**config.mk**
```make
export PLATFORM = ihp-sg13g2
export DESIGN_NAME = mmio_bridge
export DESIGN_NICKNAME = d
export VERILOG_FILES = /design/src/rtl/mmio_bridge_pkg.sv /design/src/rtl/mmio_bridge_sync_bits.sv /design/src/rtl/mmio_bridge.sv
export SDC_FILE = /design/constraint.sdc
export NUM_CORES = 1
export LEC_CHECK = 0
export BUFFER_PORTS_ARGS = -buffer_cell sg13g2_buf_2
export CORE_ASPECT_RATIO = 0.5
export CORE_MARGIN = 22
export CORE_UTILIZATION = 40
export CTS_CLUSTER_DIAMETER = 100
export DETAILED_ROUTE_END_ITERATION = 6
export GPL_ROUTABILITY_DRIVEN = 0
export PLACE_DENSITY = 0.64
export SYNTH_ARGS = -nofsm -noshare
export SYNTH_HDL_FRONTEND = slang
export SYNTH_HIERARCHICAL = 1
export SYNTH_SLANG_ARGS = --single-unit
```
**constraint.sdc**
```tcl
create_clock -name clk -period 1.6 [get_ports clk]
set_input_delay 0 -clock clk [delete_from_list [all_inputs] [get_ports clk]]
set_output_delay 0 -clock clk [all_outputs]
set_load 0.05 [all_outputs]
```
**src/rtl/mmio_bridge_pkg.sv**
```systemverilog
// Shared definitions for the memory-mapped I/O bridge: register word indices, TCTL layout and
// the read value returned for unmapped offsets.
package mmio_bridge_pkg;

  // 32-byte region; addr[4:1] selects the 16-bit register slot.
  localparam int unsigned RegionBits = 5;

  localparam logic [3:0] IdxKey   = 4'h0;
  localparam logic [3:0] IdxSw    = 4'h1;
  localparam logic [3:0] IdxKie   = 4'h2;
  localparam logic [3:0] IdxKedge = 4'h3;
  localparam logic [3:0] IdxHex   = 4'h4;
  localparam logic [3:0] IdxLedr  = 4'h5;
  localparam logic [3:0] IdxLedg  = 4'h6;
  localparam logic [3:0] IdxTlim  = 4'h7;
  localparam logic [3:0] IdxTcnt  = 4'h8;
  localparam logic [3:0] IdxTctl  = 4'h9;

  localparam int unsigned TctlEn  = 0;
  localparam int unsigned TctlIe  = 1;
  localparam int unsigned TctlRdy = 2;

  localparam logic [15:0] ReadDefault = 16'hDEAD;

  typedef struct packed {
    logic rdy;
    logic ie;
    logic en;
  } tctl_t;

endpackage

```
**src/rtl/mmio_bridge_sync_bits.sv**
```systemverilog
// Per-bit flop chain bringing asynchronous board inputs into the clk domain.
// Reset loads INIT so idle inputs do not look like transitions after reset.
module mmio_bridge_sync_bits #(
  parameter int unsigned W      = 1,
  parameter int unsigned STAGES = 2,
  parameter logic [W-1:0] INIT  = '0
) (
  input  logic         clk_i,
  input  logic         rst_ni,
  input  logic [W-1:0] d_i,
  output logic [W-1:0] q_o
);

  logic [W-1:0] stage_q [STAGES];

  always_ff @(posedge clk_i or negedge rst_ni) begin
    if (!rst_ni) begin
      for (int s = 0; s < STAGES; s++) stage_q[s] <= INIT;
    end else begin
      stage_q[0] <= d_i;
      for (int s = 1; s < STAGES; s++) stage_q[s] <= stage_q[s-1];
    end
  end

  assign q_o = stage_q[STAGES-1];

endmodule

```
**src/rtl/mmio_bridge.sv**
```systemverilog
// Relocatable MMIO register bank: synchronised KEY/SW inputs, sticky KEY press capture,
// HEX/LED outputs, an interval timer and a registered interrupt request.
module mmio_bridge
  import mmio_bridge_pkg::*;
#(
  parameter int unsigned      DBITS    = 16,
  parameter int unsigned      ABITS    = 16,
  parameter logic [ABITS-1:0] BASE     = 'hFFE0,
  parameter int unsigned      NKEYS    = 4,
  parameter int unsigned      NSW      = 10,
  parameter int unsigned      NLEDR    = 10,
  parameter int unsigned      NLEDG    = 8,
  parameter int unsigned      NHEX     = 4,
  parameter int unsigned      SYNC     = 2,
  parameter int unsigned      PRESCALE = 50000
) (
  input  logic              clk,
  input  logic              rst_n,
  input  logic [ABITS-1:0]  addr,
  input  logic [DBITS-1:0]  wdata,
  input  logic              we,
  output logic [DBITS-1:0]  rdata,
  output logic              hit,
  output logic              irq,
  input  logic [NKEYS-1:0]  key_in,
  input  logic [NSW-1:0]    sw_in,
  output logic [4*NHEX-1:0] hex_out,
  output logic [NLEDR-1:0]  ledr,
  output logic [NLEDG-1:0]  ledg
);

  localparam int unsigned PW = (PRESCALE > 1) ? $clog2(PRESCALE) : 1;
  localparam logic [PW-1:0] PreLast = PW'(PRESCALE - 1);

  logic [NKEYS-1:0]  key_s, key_prev_q, key_press, kedge_clr;
  logic [NKEYS-1:0]  kie_q, kie_d, kedge_q, kedge_d;
  logic [NSW-1:0]    sw_s;
  logic [4*NHEX-1:0] hex_q, hex_d;
  logic [NLEDR-1:0]  ledr_q, ledr_d;
  logic [NLEDG-1:0]  ledg_q, ledg_d;
  logic [DBITS-1:0]  tlim_q, tlim_d, tcnt_q, tcnt_d;
  tctl_t             tctl_q, tctl_d;
  logic [PW-1:0]     pre_q, pre_d;
  logic              irq_q, irq_d;
  logic [3:0]        idx;
  logic              wr_en, tick, tmatch;
  logic              unused_addr0;

  mmio_bridge_sync_bits #(
    .W      (NKEYS),
    .STAGES (SYNC),
    .INIT   ({NKEYS{1'b1}})
  ) u_key_sync (
    .clk_i  (clk),
    .rst_ni (rst_n),
    .d_i    (key_in),
    .q_o    (key_s)
  );

  mmio_bridge_sync_bits #(
    .W      (NSW),
    .STAGES (SYNC),
    .INIT   ('0)
  ) u_sw_sync (
    .clk_i  (clk),
    .rst_ni (rst_n),
    .d_i    (sw_in),
    .q_o    (sw_s)
  );

  assign hit          = addr[ABITS-1:RegionBits] == BASE[ABITS-1:RegionBits];
  assign idx          = addr[RegionBits-1:1];
  assign unused_addr0 = addr[0];
  assign wr_en        = we & hit;

  // KEY is active-low, so a press is a synced 1->0 transition.
  assign key_press = key_prev_q & ~key_s;
  assign kedge_clr = (wr_en && idx == IdxKedge) ? wdata[NKEYS-1:0] : '0;
  assign tick      = tctl_q.en && (pre_q == PreLast);
  assign tmatch    = tcnt_q == tlim_q;

  always_comb begin
    kie_d   = kie_q;
    hex_d   = hex_q;
    ledr_d  = ledr_q;
    ledg_d  = ledg_q;
    tlim_d  = tlim_q;
    tcnt_d  = tcnt_q;
    tctl_d  = tctl_q;
    pre_d   = '0;
    kedge_d = (kedge_q & ~kedge_clr) | key_press;

    if (tctl_q.en && !tick) pre_d = pre_q + PW'(1);
    if (tick) tcnt_d = tmatch ? '0 : tcnt_q + DBITS'(1);

    // Bus writes are applied after the timer update so a CPU TCNT write wins over a tick.
    if (wr_en) begin
      case (idx)
        IdxKie:  kie_d  = wdata[NKEYS-1:0];
        IdxHex:  hex_d  = wdata[4*NHEX-1:0];
        IdxLedr: ledr_d = wdata[NLEDR-1:0];
        IdxLedg: ledg_d = wdata[NLEDG-1:0];
        IdxTlim: tlim_d = wdata;
        IdxTcnt: tcnt_d = wdata;
        IdxTctl: begin
          tctl_d.en = wdata[TctlEn];
          tctl_d.ie = wdata[TctlIe];
          if (wdata[TctlRdy]) tctl_d.rdy = 1'b0;
        end
        default: ;
      endcase
    end

    if (tick && tmatch) tctl_d.rdy = 1'b1;

    irq_d = (|(kedge_q & kie_q)) | (tctl_q.rdy & tctl_q.ie);
  end

  always_ff @(posedge clk or negedge rst_n) begin
    if (!rst_n) begin
      key_prev_q <= '1;
      kie_q      <= '0;
      kedge_q    <= '0;
      hex_q      <= '0;
      ledr_q     <= '0;
      ledg_q     <= '0;
      tlim_q     <= '0;
      tcnt_q     <= '0;
      tctl_q     <= '0;
      pre_q      <= '0;
      irq_q      <= 1'b0;
    end else begin
      key_prev_q <= key_s;
      kie_q      <= kie_d;
      kedge_q    <= kedge_d;
      hex_q      <= hex_d;
      ledr_q     <= ledr_d;
      ledg_q     <= ledg_d;
      tlim_q     <= tlim_d;
      tcnt_q     <= tcnt_d;
      tctl_q     <= tctl_d;
      pre_q      <= pre_d;
      irq_q      <= irq_d;
    end
  end

  always_comb begin
    rdata = DBITS'(ReadDefault);
    case (idx)
      IdxKey:   rdata = DBITS'(key_s);
      IdxSw:    rdata = DBITS'(sw_s);
      IdxKie:   rdata = DBITS'(kie_q);
      IdxKedge: rdata = DBITS'(kedge_q);
      IdxHex:   rdata = DBITS'(hex_q);
      IdxLedr:  rdata = DBITS'(ledr_q);
      IdxLedg:  rdata = DBITS'(ledg_q);
      IdxTlim:  rdata = tlim_q;
      IdxTcnt:  rdata = tcnt_q;
      IdxTctl:  rdata = DBITS'(tctl_q);
      default:  ;
    endcase
  end

  assign hex_out = hex_q;
  assign ledr    = ledr_q;
  assign ledg    = ledg_q;
  assign irq     = irq_q;

endmodule

```
**Word level (Yosys, flattened, before mapping)**

Cells that the tools add are included.

- Output and inout bits: 52
- Word-level logic and storage cells: 68
- Input bits: 49
- Flip-flop bits (word level): 126

- Bitwise gates (word level): 9
- Reductions and logical operators: 17
- Eq/ne operators: 12
- Multiplexer cells: 11
- Add/sub/neg operators: 2

Operators with widths:

| cell | number |
|---|---|
| $pmux 16 s10 | 1 |
| $mux 16 | 5 |
| $add 16x1->16 const B | 2 |
| $eq 16x16->1 | 1 |
| $eq 16x16->1 const B | 1 |
| $eq 4x3->1 const B | 4 |
| $and 4x4->4 | 3 |
| $reduce_and 2->1 | 6 |
| $eq 11x11->1 const B | 1 |
| $eq 4x2->1 const B | 2 |
| $eq 4x4->1 const B | 2 |
| $not 4->4 | 2 |
| $mux 3 | 2 |
| $reduce_bool 2->1 | 3 |
| $eq 4x1->1 const B | 1 |
| $logic_and 1x1->1 | 4 |
| $logic_not 4->1 | 1 |
| $mux 4 | 1 |
| $or 4x4->4 | 1 |
| $reduce_or 4->1 | 1 |
| $reduce_and 3->1 | 1 |
| $and 1x1->1 | 2 |
| $mux 1 | 2 |
| $logic_not 1->1 | 1 |
| $or 1x1->1 | 1 |

**Depth between registers and ports, before layout**

Gate-level depths: netlist of run 1.

- Word-level depth: 7
- Gate-level depth with buffers: 10
- Mapped depth without buffers: 6

**Modules after synthesis**

Netlist of run 1, hierarchy kept.

Modules (own cells, without submodules):

| module | area an instance (um^2) | seq. area each (um^2) | instances | cells each |
|---|---|---|---|---|
| mmio_bridge | 9573.7 | 4800.9 | 1 | 511 |
| mmio_bridge_sync_bits (u_sw_sync) | 1052.4 | 979.8 | 1 | 30 |
| mmio_bridge_sync_bits (u_key_sync) | 479.0 | 391.9 | 1 | 20 |

**Worst setup path after synthesis of run 1**

No wires, ideal clock.

- Path type: input port to flip-flop
- Start point: input addr[11]
- End point: register tlim_q[8]
- Slack: 0.043 ns
- Setup time: 0.118 ns
- Stages: 8
- Buffers on the path: 2
- Arrival time: 1.438 ns
- Path through: nand4_1 -> nor3_1 -> nand2_1 -> nor2_1 -> nand2_1 -> buf_4 -> buf_4 -> mux2_1

- Cells in the longest elaborated chain, start to end: 3

RTL lines:

| what | RTL line | source |
|---|---|---|
| start, declared | mmio_bridge.sv:19 | `input logic [ABITS-1:0] addr,` |
| $eq 11x11->1 | mmio_bridge.sv:71 | `assign hit = addr[ABITS-1:RegionBits] == BASE[ABITS-1:RegionBits];` |
| via hit | mmio_bridge.sv:23 | `output logic hit,` |
| $and 1x1->1 | mmio_bridge.sv:74 | `assign wr_en = we & hit;` |
| $reduce_and 2->1 (no source line) | -- |  |
| end signal, assigned | mmio_bridge.sv:139 | `tlim_q <= tlim_d;` |
| end, declared | mmio_bridge.sv:41 | `logic [DBITS-1:0] tlim_q, tlim_d, tcnt_q, tcnt_d;` |

The timed path passes the listed nets, and every way through them passes these cells.
A chain may end at the register's enable or synchronous reset.

**Worst setup path in the final report of run 1**

- Start point: register tcnt_q[1]
- End point: register tcnt_q[10]

- Cells in the longest elaborated chain, start to end: 5
- Elaborated cells on any way between the ends: 6
- Classes of those cells: add/sub: 1; eq/ne: 1; mux: 4

RTL lines:

| what | RTL line | source |
|---|---|---|
| start, declared | mmio_bridge.sv:41 |  |
| start signal, assigned | mmio_bridge.sv:140 | `tcnt_q <= tcnt_d;` |
| $add 16x1->16 or $eq 16x16->1 (tied branches) | mmio_bridge.sv:94, mmio_bridge.sv:80 |  |
| $mux 16 * (2 in series) | mmio_bridge.sv:94 | `if (tick) tcnt_d = tmatch ? '0 : tcnt_q + DBITS'(1);` |
| $mux 16 | mmio_bridge.sv:98 | `case (idx)` |
| $mux 16 * | mmio_bridge.sv:97 | `if (wr_en) begin` |
| via tcnt_d[10] | mmio_bridge.sv:41 |  |

Mark *: on every way through the listed nets, which the timed path passes. The rest lies on a longest branch.

==> results_dict.tcl, run 1 <==
set metrics [dict create \
    cp-end-kind "register" \
    p_sw_frac 0.161 \
    start_util 0.416 \
    fanout_violations 1 \
    hold_start "sw_in[6]" \
    p_seq_frac 0.483 \
    vias 4896 \
    hold_viol 0 \
    r2r-start "tcnt_q[1]" \
    drcViolationCount 0 \
    wl_per_cell_um 33.1 \
    synth_area_leaders "dfrbpq_1, mux2_1, xnor2_1, o21ai_1, nand2_1" \
    drive_gt1_frac 0.224 \
    reg2reg_depth 8 \
    slowest_delay_ns 0.27 \
    synthTopCellsByCount "dfrbpq_1, mux2_1, o21ai_1" \
    core_um2 26700 \
    timing.slew.headroom 0.882 \
    synth.avg_cell_area_um2 19.8 \
    synth.distinct_cells 35 \
    irDropWorstVdd_uv 7960 \
    dr.first_iter.drc_count 310 \
    skew_ns 0.0230 \
    post-route-period-util 0.911 \
    syn_area_um2 11100 \
    final-max-slew-violation-count 0 \
    cts_num_sinks 126 \
    area_delta_synth_final_pct 27.4 \
    cts_tree "done" \
    min_path_cells 2 \
    status "finished, violations left" \
    min_period_ns 1.46 \
    final_cells 768 \
    drtAntennaViolNets 0 \
    finalPower_mw 8.73 \
    worst_ep_arrival_time_ns 1.69 \
    clk_latency_ns 0.38 \
    routed_wirelength_um 25400 \
    pwr-share-clk 0.474 \
    power_frac_comb 0.043 \
    dpl.hpwl_um 18900 \
    synth_top_area_frac 0.556 \
    maxCapViolCount 0 \
    yosysWarnings 5 \
    synth_top_area_cell "dfrbpq_1" \
    power.density_nw_per_um2 617 \
    power.internal_mw 7.32 \
    p_leak_nw 894 \
    die_w_um 280 \
    r2r_end "tcnt_q[10]" \
    die_h_um 162 \
    fin_nets 817 \
    grt_pass1_vias 5188 \
    synth_most_common_cell "dfrbpq_1" \
    htreeDepth 5 \
    synth_nets 610 \
    diodes 0 \
    track_usage 0.0752 \
    clock_path_buffers 3 \
    ys_ff_latch 126 \
    fmax_ghz 0.686 \
    ys.flop_type "dfrbpq_1" \
    drt_pass1_iterations 4 \
    placed_cells 678 \
    required_ns 1.83 \
    grt-ovfl-total 0 \
    root_buffer "buf_8" \
    netlist_instances 561 \
    setup_viol 0 \
    antenna_found_initial 0 \
    numCtsBuffers 49 \
    regToRegSetupSlack_ns 0.14 \
    whs_endpoint "u_sw_sync/stage_q[16]" \
    critPathMaxFanout 8 \
    clk_pin_slew_ns 0.02 \
    p_sw_mw 1.41 \
    vias_per_cell 6.38 \
    ys_seq_area_frac 0.556 \
    tightest_slew_ns 0.295 \
    start_kind "register" \
    numPortBuffers 99 \
    path_class "register to register" \
    hp-class "input pin to register" \
    io_pins 101 \
    violations "fanout limit" \
    taps 0 \
    placementRows 30 \
    slowest_stage "dfrbpq_1" \
    crit_chain "and4_1 > nand2_1 > nor4_2 > buf_4 > buf_1 > nand3_1 > xor2_1 > o21ai_1" \
    post-route-util 0.531 \
    grt_pass1_wl_um 38700 \
    grt_max_degree 17 \
    dieArea_um2 45300 \
]
-- power by group through the flow --
stage                     combinational [mW]  clock (mW)  sequential [mW]
final                                  0.376        4.13             4.22
after global routing                   0.403        4.33             4.22
after CTS                              0.375        4.17             4.22
after detailed placement               0.324           0             4.25
after global placement                 0.321           0             4.25
after floorplan                        0.161           0             4.25
-- logic make-up after synthesis --
kind of cell / synth area share
and+or+nand+nor: 0.119
buffers and inverters: 0.0590
xor gates and xnor gates: 0.0601
DFF: 0.556
muxes: 0.113
AOI/OAI and AO/OA: 0.0930
-- layout by cell type, fill, tap and decap left out, types with 2 or more instances in the layout --
master,n
nor3_1,9
o21ai_1,39
xor2_1,15
or2_1,2
mux4_1,4
inv_2,8
nand2b_1,6
buf_1,68
a21oi_1,16
a22oi_1,24
mux2_1,61
buf_16,16
and2_1,10
nand4_1,13
nor2_1,25
nand3_1,19
nand2_1,38
a221oi_1,4
and3_1,3
nor3_2,2
dfrbpq_1,125
buf_2,102
nor2b_1,6
buf_4,4
buf_8,34
xnor2_1,31
dlygate4sd3_1,32
and4_1,5
nor4_1,3
inv_1,21
a21o_1,17
-- repair_timing --
action                     CTS  global route
resized for setup            0             1
hold buffers                32             0
setup buffers                0             7
setup endpoints to repair    0             5
hold endpoints to repair    92             0
-- state kept, by name (all words and copies together) (netlist names) --
register,count
key_prev_q,4
tlim_q,16
tcnt_q,16
u_sw_sync/stage_q,10
kedge_q,4
tctl_q,3
u_key_sync/q_o,4
irq,1
kie_q,4
hex_out,16
ledr,10
pre_q,16
u_key_sync/stage_q,4
ledg,8
u_sw_sync/q_o,10
-- worst max-delay path, delay by kind of cell (launching register included) --
kind	cells	cell delay [ns]
AO/OA/AOI/OAI	1	0.08
XOR/XNOR	1	0.12
buffers and inverters	2	0.25
flip-flops	1	0.27
AND/OR/NAND/NOR	4	0.60
-- layer usage --
layer / part of all wire / up-vias / wire [um] / track usage
Metal5: 0 / - / 0 / 0
Metal4: 0.029 / 0 / 725 / 0.000483
Metal3: 0.42 / 127 / 10700 / 0.117
Metal2: 0.55 / 2307 / 14000 / 0.192
Metal1: - / 2462 / - / -
-- how the worst max path moves through the flow --
stage	from	cells past startpoint	to	slack, ns
after floorplan	addr[11]	8	tlim_q[8]	0.04
after global placement	pre_q[1]	7	tcnt_q[11]	0.17
after detailed placement	pre_q[0]	7	tcnt_q[8]	0.09
after CTS	pre_q[0]	7	tcnt_q[8]	0.05
after global routing	pre_q[1]	7	tcnt_q[8]	-0.005
final	tcnt_q[1]	8	tcnt_q[10]	0.14
-- through the flow --
stage          setup TNS, ns  instance area [um^2]  worst slack (ns)  hold WS (ns)
2_1_floorplan              0                 11100            0.0434        0.0322
3_3_place_gp               0                 12100             0.170        0.0908
3_5_place_dp               0                 12100            0.0859        0.0917
4_1_cts                    0                 14100            0.0541        0.0760
5_1_grt             -0.00482                 14200          -0.00482        0.0558
6_report                   0                 14200             0.142        0.0900
-- cell type report --
cell class                 count  area (um^2)
clock buffer                  49         1500
multi-input combinational    357         4280
timing repair buffer         207         2020
sequential                   126         6170
clock inverter                 2         10.9
inverter                      27          161
fill                        1438        12500
No activity file was read; power rests on OpenSTA's default activity.
==> run 2: changes to the inputs <==
--- a/config.mk
+++ b/config.mk
@@ -5,14 +5,14 @@
 export SDC_FILE = /design/constraint.sdc
 export NUM_CORES = 1
 export LEC_CHECK = 0
-export BUFFER_PORTS_ARGS = -buffer_cell sg13g2_buf_2
 export CORE_ASPECT_RATIO = 0.5
 export CORE_MARGIN = 22
 export CORE_UTILIZATION = 40
 export CTS_CLUSTER_DIAMETER = 100
 export DETAILED_ROUTE_END_ITERATION = 6
+export DONT_BUFFER_PORTS = 1
 export GPL_ROUTABILITY_DRIVEN = 0
-export PLACE_DENSITY = 0.64
+export PLACE_DENSITY = 0.59
 export SYNTH_ARGS = -nofsm -noshare
 export SYNTH_HDL_FRONTEND = slang
 export SYNTH_HIERARCHICAL = 1
==> run 2 against run 1 <==
The flow finishes with violations (hold timing, fanout limit). Sequential cell count did not move. Final area is 6.9% lower. Combinational power fell by 23%. Sequential share of layout area rose by 3.2 points.
==> results_dict.tcl, run 2 (synthesized netlist as in run 1, its figures left out) <==
set metrics [dict create \
    p_sw_frac 0.157 \
    skew_ns 0.00354 \
    hp-class "input pin to register" \
    fanout_violations 3 \
    timing.slew.headroom 0.731 \
    dr_wl_metal3_um 10100 \
    drtAntennaViolNets 0 \
    regToRegSetupSlack_ns 0.13 \
    tightest_slew_ns 0.674 \
    post-route-period-util 0.922 \
    p_seq_frac 0.488 \
    worst_ep_arrival_time_ns 1.71 \
    vias 4443 \
    taps 0 \
    regArea_um2 6170 \
    final_cell_area_um2 13200 \
    dieArea_um2 45300 \
    place_area_um2 10900 \
    n_fill_cell 1445 \
    violations "hold timing, fanout limit" \
    antenna_found_initial 0 \
    track_usage 0.0702 \
    drt_pass1_iterations 4 \
    critPathMaxFanout 7 \
    htreeDepth 5 \
    p_leak_nw 952 \
    wl_metal2_um 12900 \
    core_um2 26700 \
    crit_buf_inv 1 \
    vias_per_cell 6.96 \
    wl_per_cell_um 37.0 \
    maxCapViolCount 0 \
    status "finished, violations left" \
    pwr-share-clk 0.478 \
    required_ns 1.84 \
    grt_pass1_wl_um 35700 \
    cts_tree "done" \
    slowest_delay_ns 0.27 \
    numPortBuffers 0 \
    placementRows 30 \
    drcViolationCount 0 \
    path_class "register to register" \
    grt_pass1_vias 4557 \
    finalPower_mw 8.63 \
    layout_common_cells "dfrbpq_1, mux2_1, o21ai_1" \
    clk_latency_ns 0.36 \
    power.internal_mw 7.28 \
    placed_cells 547 \
    tns_ns 0 \
    io_pins 101 \
    die_w_um 280 \
    holdWs_ns -0.0191 \
    setup_viol 0 \
    final-max-slew-violation-count 0 \
    start_util 0.416 \
    cp_top_family "simple AND/OR/NAND/NOR gates" \
    fin_nets 687 \
    power.density_nw_per_um2 656 \
    dpl.hpwl_um 16300 \
    die_h_um 162 \
    cts_resized 0 \
    drive_gt1_frac 0.114 \
    dr.first_iter.drc_count 248 \
    cts_num_sinks 126 \
    fmax_ghz 0.678 \
    crit_chain "nand4_1 > or4_2 > nor4_2 > buf_8 > nand3_1 > xor2_1 > o21ai_1" \
    routed_wirelength_um 23600 \
    cp-end-kind "register" \
    multi_input_area_um2 4280 \
    grt_max_degree 127 \
    root_buffer "buf_8" \
    final_cells 638 \
    hold_viol 3 \
    metal4WireLength_um 619 \
    power_frac_comb 0.034 \
    clock_path_buffers 3 \
    routed.top_layer "Metal5" \
    min_period_ns 1.47 \
    start_kind "register" \
    slowest_stage "nor4_2" \
    numCtsBuffers 49 \
    irDropWorstVdd_uv 11600 \
    grt-ovfl-total 0 \
    area_delta_synth_final_pct 18.6 \
    p_sw_mw 1.36 \
    rsz0062_at_grt "false" \
    diodes 0 \
    clk_pin_slew_ns 0.03 \
    layout_commonest_cell "dfrbpq_1" \
]
[run 2: layout make-up]
class,instances,area share
Clock buffer,49,0.114
Clock inverter,2,0.000827
Inverter,27,0.0123
Multi-Input combinational cell,357,0.325
Sequential cell,126,0.469
Timing Repair Buffer,77,0.0791
[run 2: metal layers]
metal   up-vias  track usage
Metal1     2191            -
Metal2     2142        0.181
Metal3      108        0.108
Metal4        2            0
Metal5        -            0
[run 2: path summary, 6_finish.rpt]
path / from / end / cells after the start
max reg2reg: pre_q[1] / tcnt_q[13] / 7
min: addr[1] / tctl_q[2] / 4
min reg2reg: u_sw_sync/stage_q[19] / u_sw_sync/q_o[9] / 0
min in group asynchronous: rst_n / ledr[7] / 2
max in group asynchronous: rst_n / u_sw_sync/q_o[7] / 4
max: pre_q[1] / tcnt_q[13] / 7
[run 2: power by group through the flow]
stage	combinational (mW)	sequential, mW	clock, mW
4_1_cts	0.235	4.22	4.17
3_3_place_gp	0.165	4.25	0
2_1_floorplan	0.161	4.25	0
6_report	0.291	4.22	4.13
5_1_grt	0.311	4.22	4.34
3_5_place_dp	0.167	4.25	0
[run 2: metrics by stage]
step / utilization / setup WS (ns)
final: 0.494 / 0.126
after floorplan: - / 0.0434
after global routing: 0.494 / 0.0178
after CTS: 0.489 / 0.0598
after detailed placement: 0.410 / 0.114
after global placement: 0.410 / 0.143
[run 2: worst register-to-register path, delay by kind of cell (launching register included)]
family	cells	stage delay, ns
DFF	1	0.22
xor gates and xnor gates	1	0.12
buffers and inverters	1	0.15
and+or+nand+nor	4	0.77
AOI/OAI and AO/OA	1	0.08
[run 2: repair_timing]
action / CTS / global route
hold endpoints to repair: 217 / 57
setup endpoints to repair: 0 / 1
hold buffers: 36 / 5
setup buffers: 0 / 0
==> run 3: changes to the inputs <==
==> constraint.sdc (replaced) <==
create_clock -name clk -period 1.6 [get_ports clk]
set_input_delay 0 -clock clk [delete_from_list [all_inputs] [get_ports clk]]
set_output_delay 0 -clock clk [all_outputs]
set_load 0.1 [all_outputs]
==> run 3 against run 2 <==
The run still ends with hold timing, fanout limit unresolved. Die area unchanged. Core utilization up 1.2 points. Count of clock-buffer cells in the layout unchanged. Largest power group unchanged. Highest routed layer is now Metal4.
==> results_dict.tcl, run 3 (synthesized netlist as in run 1, its figures left out) <==
set metrics [dict create \
    routed_wirelength_um 24300 \
    final-max-slew-violation-count 0 \
    drcViolationCount 0 \
    r2r-start "pre_q[2]" \
    wl_per_cell_um 35.3 \
    r2r_end "tcnt_q[2]" \
    drt_pass1_iterations 4 \
    reg2reg_depth 7 \
    start_util 0.416 \
    drive_gt1_frac 0.125 \
    area_delta_synth_final_pct 21.4 \
    dpl.hpwl_um 16700 \
    skew_ns 0.00373 \
    grt_pass1_wl_um 36500 \
    rsz0062_at_grt "false" \
    min_period_ns 1.43 \
    holdWs_ns -0.247 \
    clk_pin_slew_ns 0.03 \
    die_h_um 162 \
    timing.slew.headroom 0.801 \
    required_ns 1.82 \
    taps 0 \
    crit_buf_inv 1 \
    layout_commonest_cell "dfrbpq_1" \
    slowest_stage "or4_2" \
    antenna_found_initial 0 \
    cts_tree "done" \
    vias 4552 \
    cp-end-kind "register" \
    placementRows 30 \
    numPortBuffers 0 \
    n_fill_cell 1455 \
    dieArea_um2 45300 \
    clk_latency_ns 0.37 \
    start_kind "register" \
    regToRegSetupSlack_ns 0.17 \
    metal4WireLength_um 792 \
    path_class "register to register" \
    slowest_delay_ns 0.26 \
    maxCapViolCount 0 \
    diodes 0 \
    violations "hold timing, fanout limit" \
    status "finished, violations left" \
    drtAntennaViolNets 0 \
    fanout_violations 1 \
    numCtsBuffers 49 \
    fmax_ghz 0.698 \
    worst_ep_arrival_time_ns 1.66 \
    vias_per_cell 6.61 \
    cts_resized 0 \
    dr.first_iter.drc_count 236 \
    irDropWorstVdd_uv 22400 \
    crit_chain "nand4_1 > or4_2 > nor3_2 > buf_1 > and3_1 > xnor2_1 > o21ai_1" \
    hold_viol 129 \
    dr_wl_metal3_um 10500 \
    wl_metal2_um 13000 \
    tns_ns 0 \
    track_usage 0.0720 \
    core_um2 26700 \
    cp_top_family "simple AND/OR/NAND/NOR gates" \
    critPathMaxFanout 4 \
    final_cells 689 \
    setup_viol 0 \
    io_pins 101 \
    placed_cells 598 \
    root_buffer "buf_8" \
    cts_num_sinks 126 \
    clock_path_buffers 3 \
    grt_pass1_vias 4805 \
    fin_nets 738 \
    hp-class "input pin to asynchronous set/reset pin" \
    htreeDepth 5 \
    die_w_um 280 \
    grt-ovfl-total 0 \
    grt_max_degree 127 \
    place_area_um2 11300 \
    final_cell_area_um2 13500 \
    p_leak_nw 929 \
    post-route-period-util 0.895 \
    tightest_slew_ns 0.500 \
    layout_common_cells "dfrbpq_1, buf_1, mux2_1" \
    power.density_nw_per_um2 645 \
]
run 3: final cells by class:
cell class              instances  area [um^2]  share of cell area
clock inverters                 2         10.9            0.000807
flip-flops and latches        126         6170               0.458
repair buffers                128         1350               0.100
inverters                      27          161              0.0120
clock buffers                  49         1500               0.112
multi-input cells             357         4290               0.318
run 3: per-layer routing:
layer | part of all wire | track usage
Metal2 | 0.53 | 0.178
Metal3 | 0.43 | 0.116
Metal4 | 0.033 | 0.00106
Metal5 | 0 | 0
run 3: where the power goes:
group	internal [mW]	switching, mW
combinational	0.113	0.198
sequential	4.21	0.00768
clock	2.96	1.21
run 3: stage by stage:
stage | worst slack, ns | util | power, mW
after floorplan | 0.0218 | - | 4.46
after global placement | 0.138 | 0.425 | 4.48
after detailed placement | 0.0743 | 0.425 | 4.48
after CTS | 0.0697 | 0.503 | 8.73
after global routing | 0.0233 | 0.506 | 8.91
final | 0.167 | 0.506 | 8.70
run 3: what timing repair did:
| action | CTS | global route |
|---|---|---|
| hold buffers | 35 | 4 |
| hold endpoints to repair | 217 | 130 |
| setup buffers | 0 | 1 |
| setup endpoints to repair | 0 | 3 |
run 3: worst max path at each step:
stage / slack, ns / depth (start not counted) / start / to
floorplan: 0.02 / 5 / ledg[1] / rdata[1]
global placement: 0.14 / 7 / pre_q[2] / tcnt_q[10]
detailed placement: 0.07 / 7 / pre_q[2] / tcnt_q[10]
CTS: 0.07 / 7 / pre_q[2] / tcnt_q[8]
global route: 0.02 / 8 / pre_q[9] / tcnt_q[10]
finish: 0.17 / 7 / pre_q[2] / tcnt_q[2]
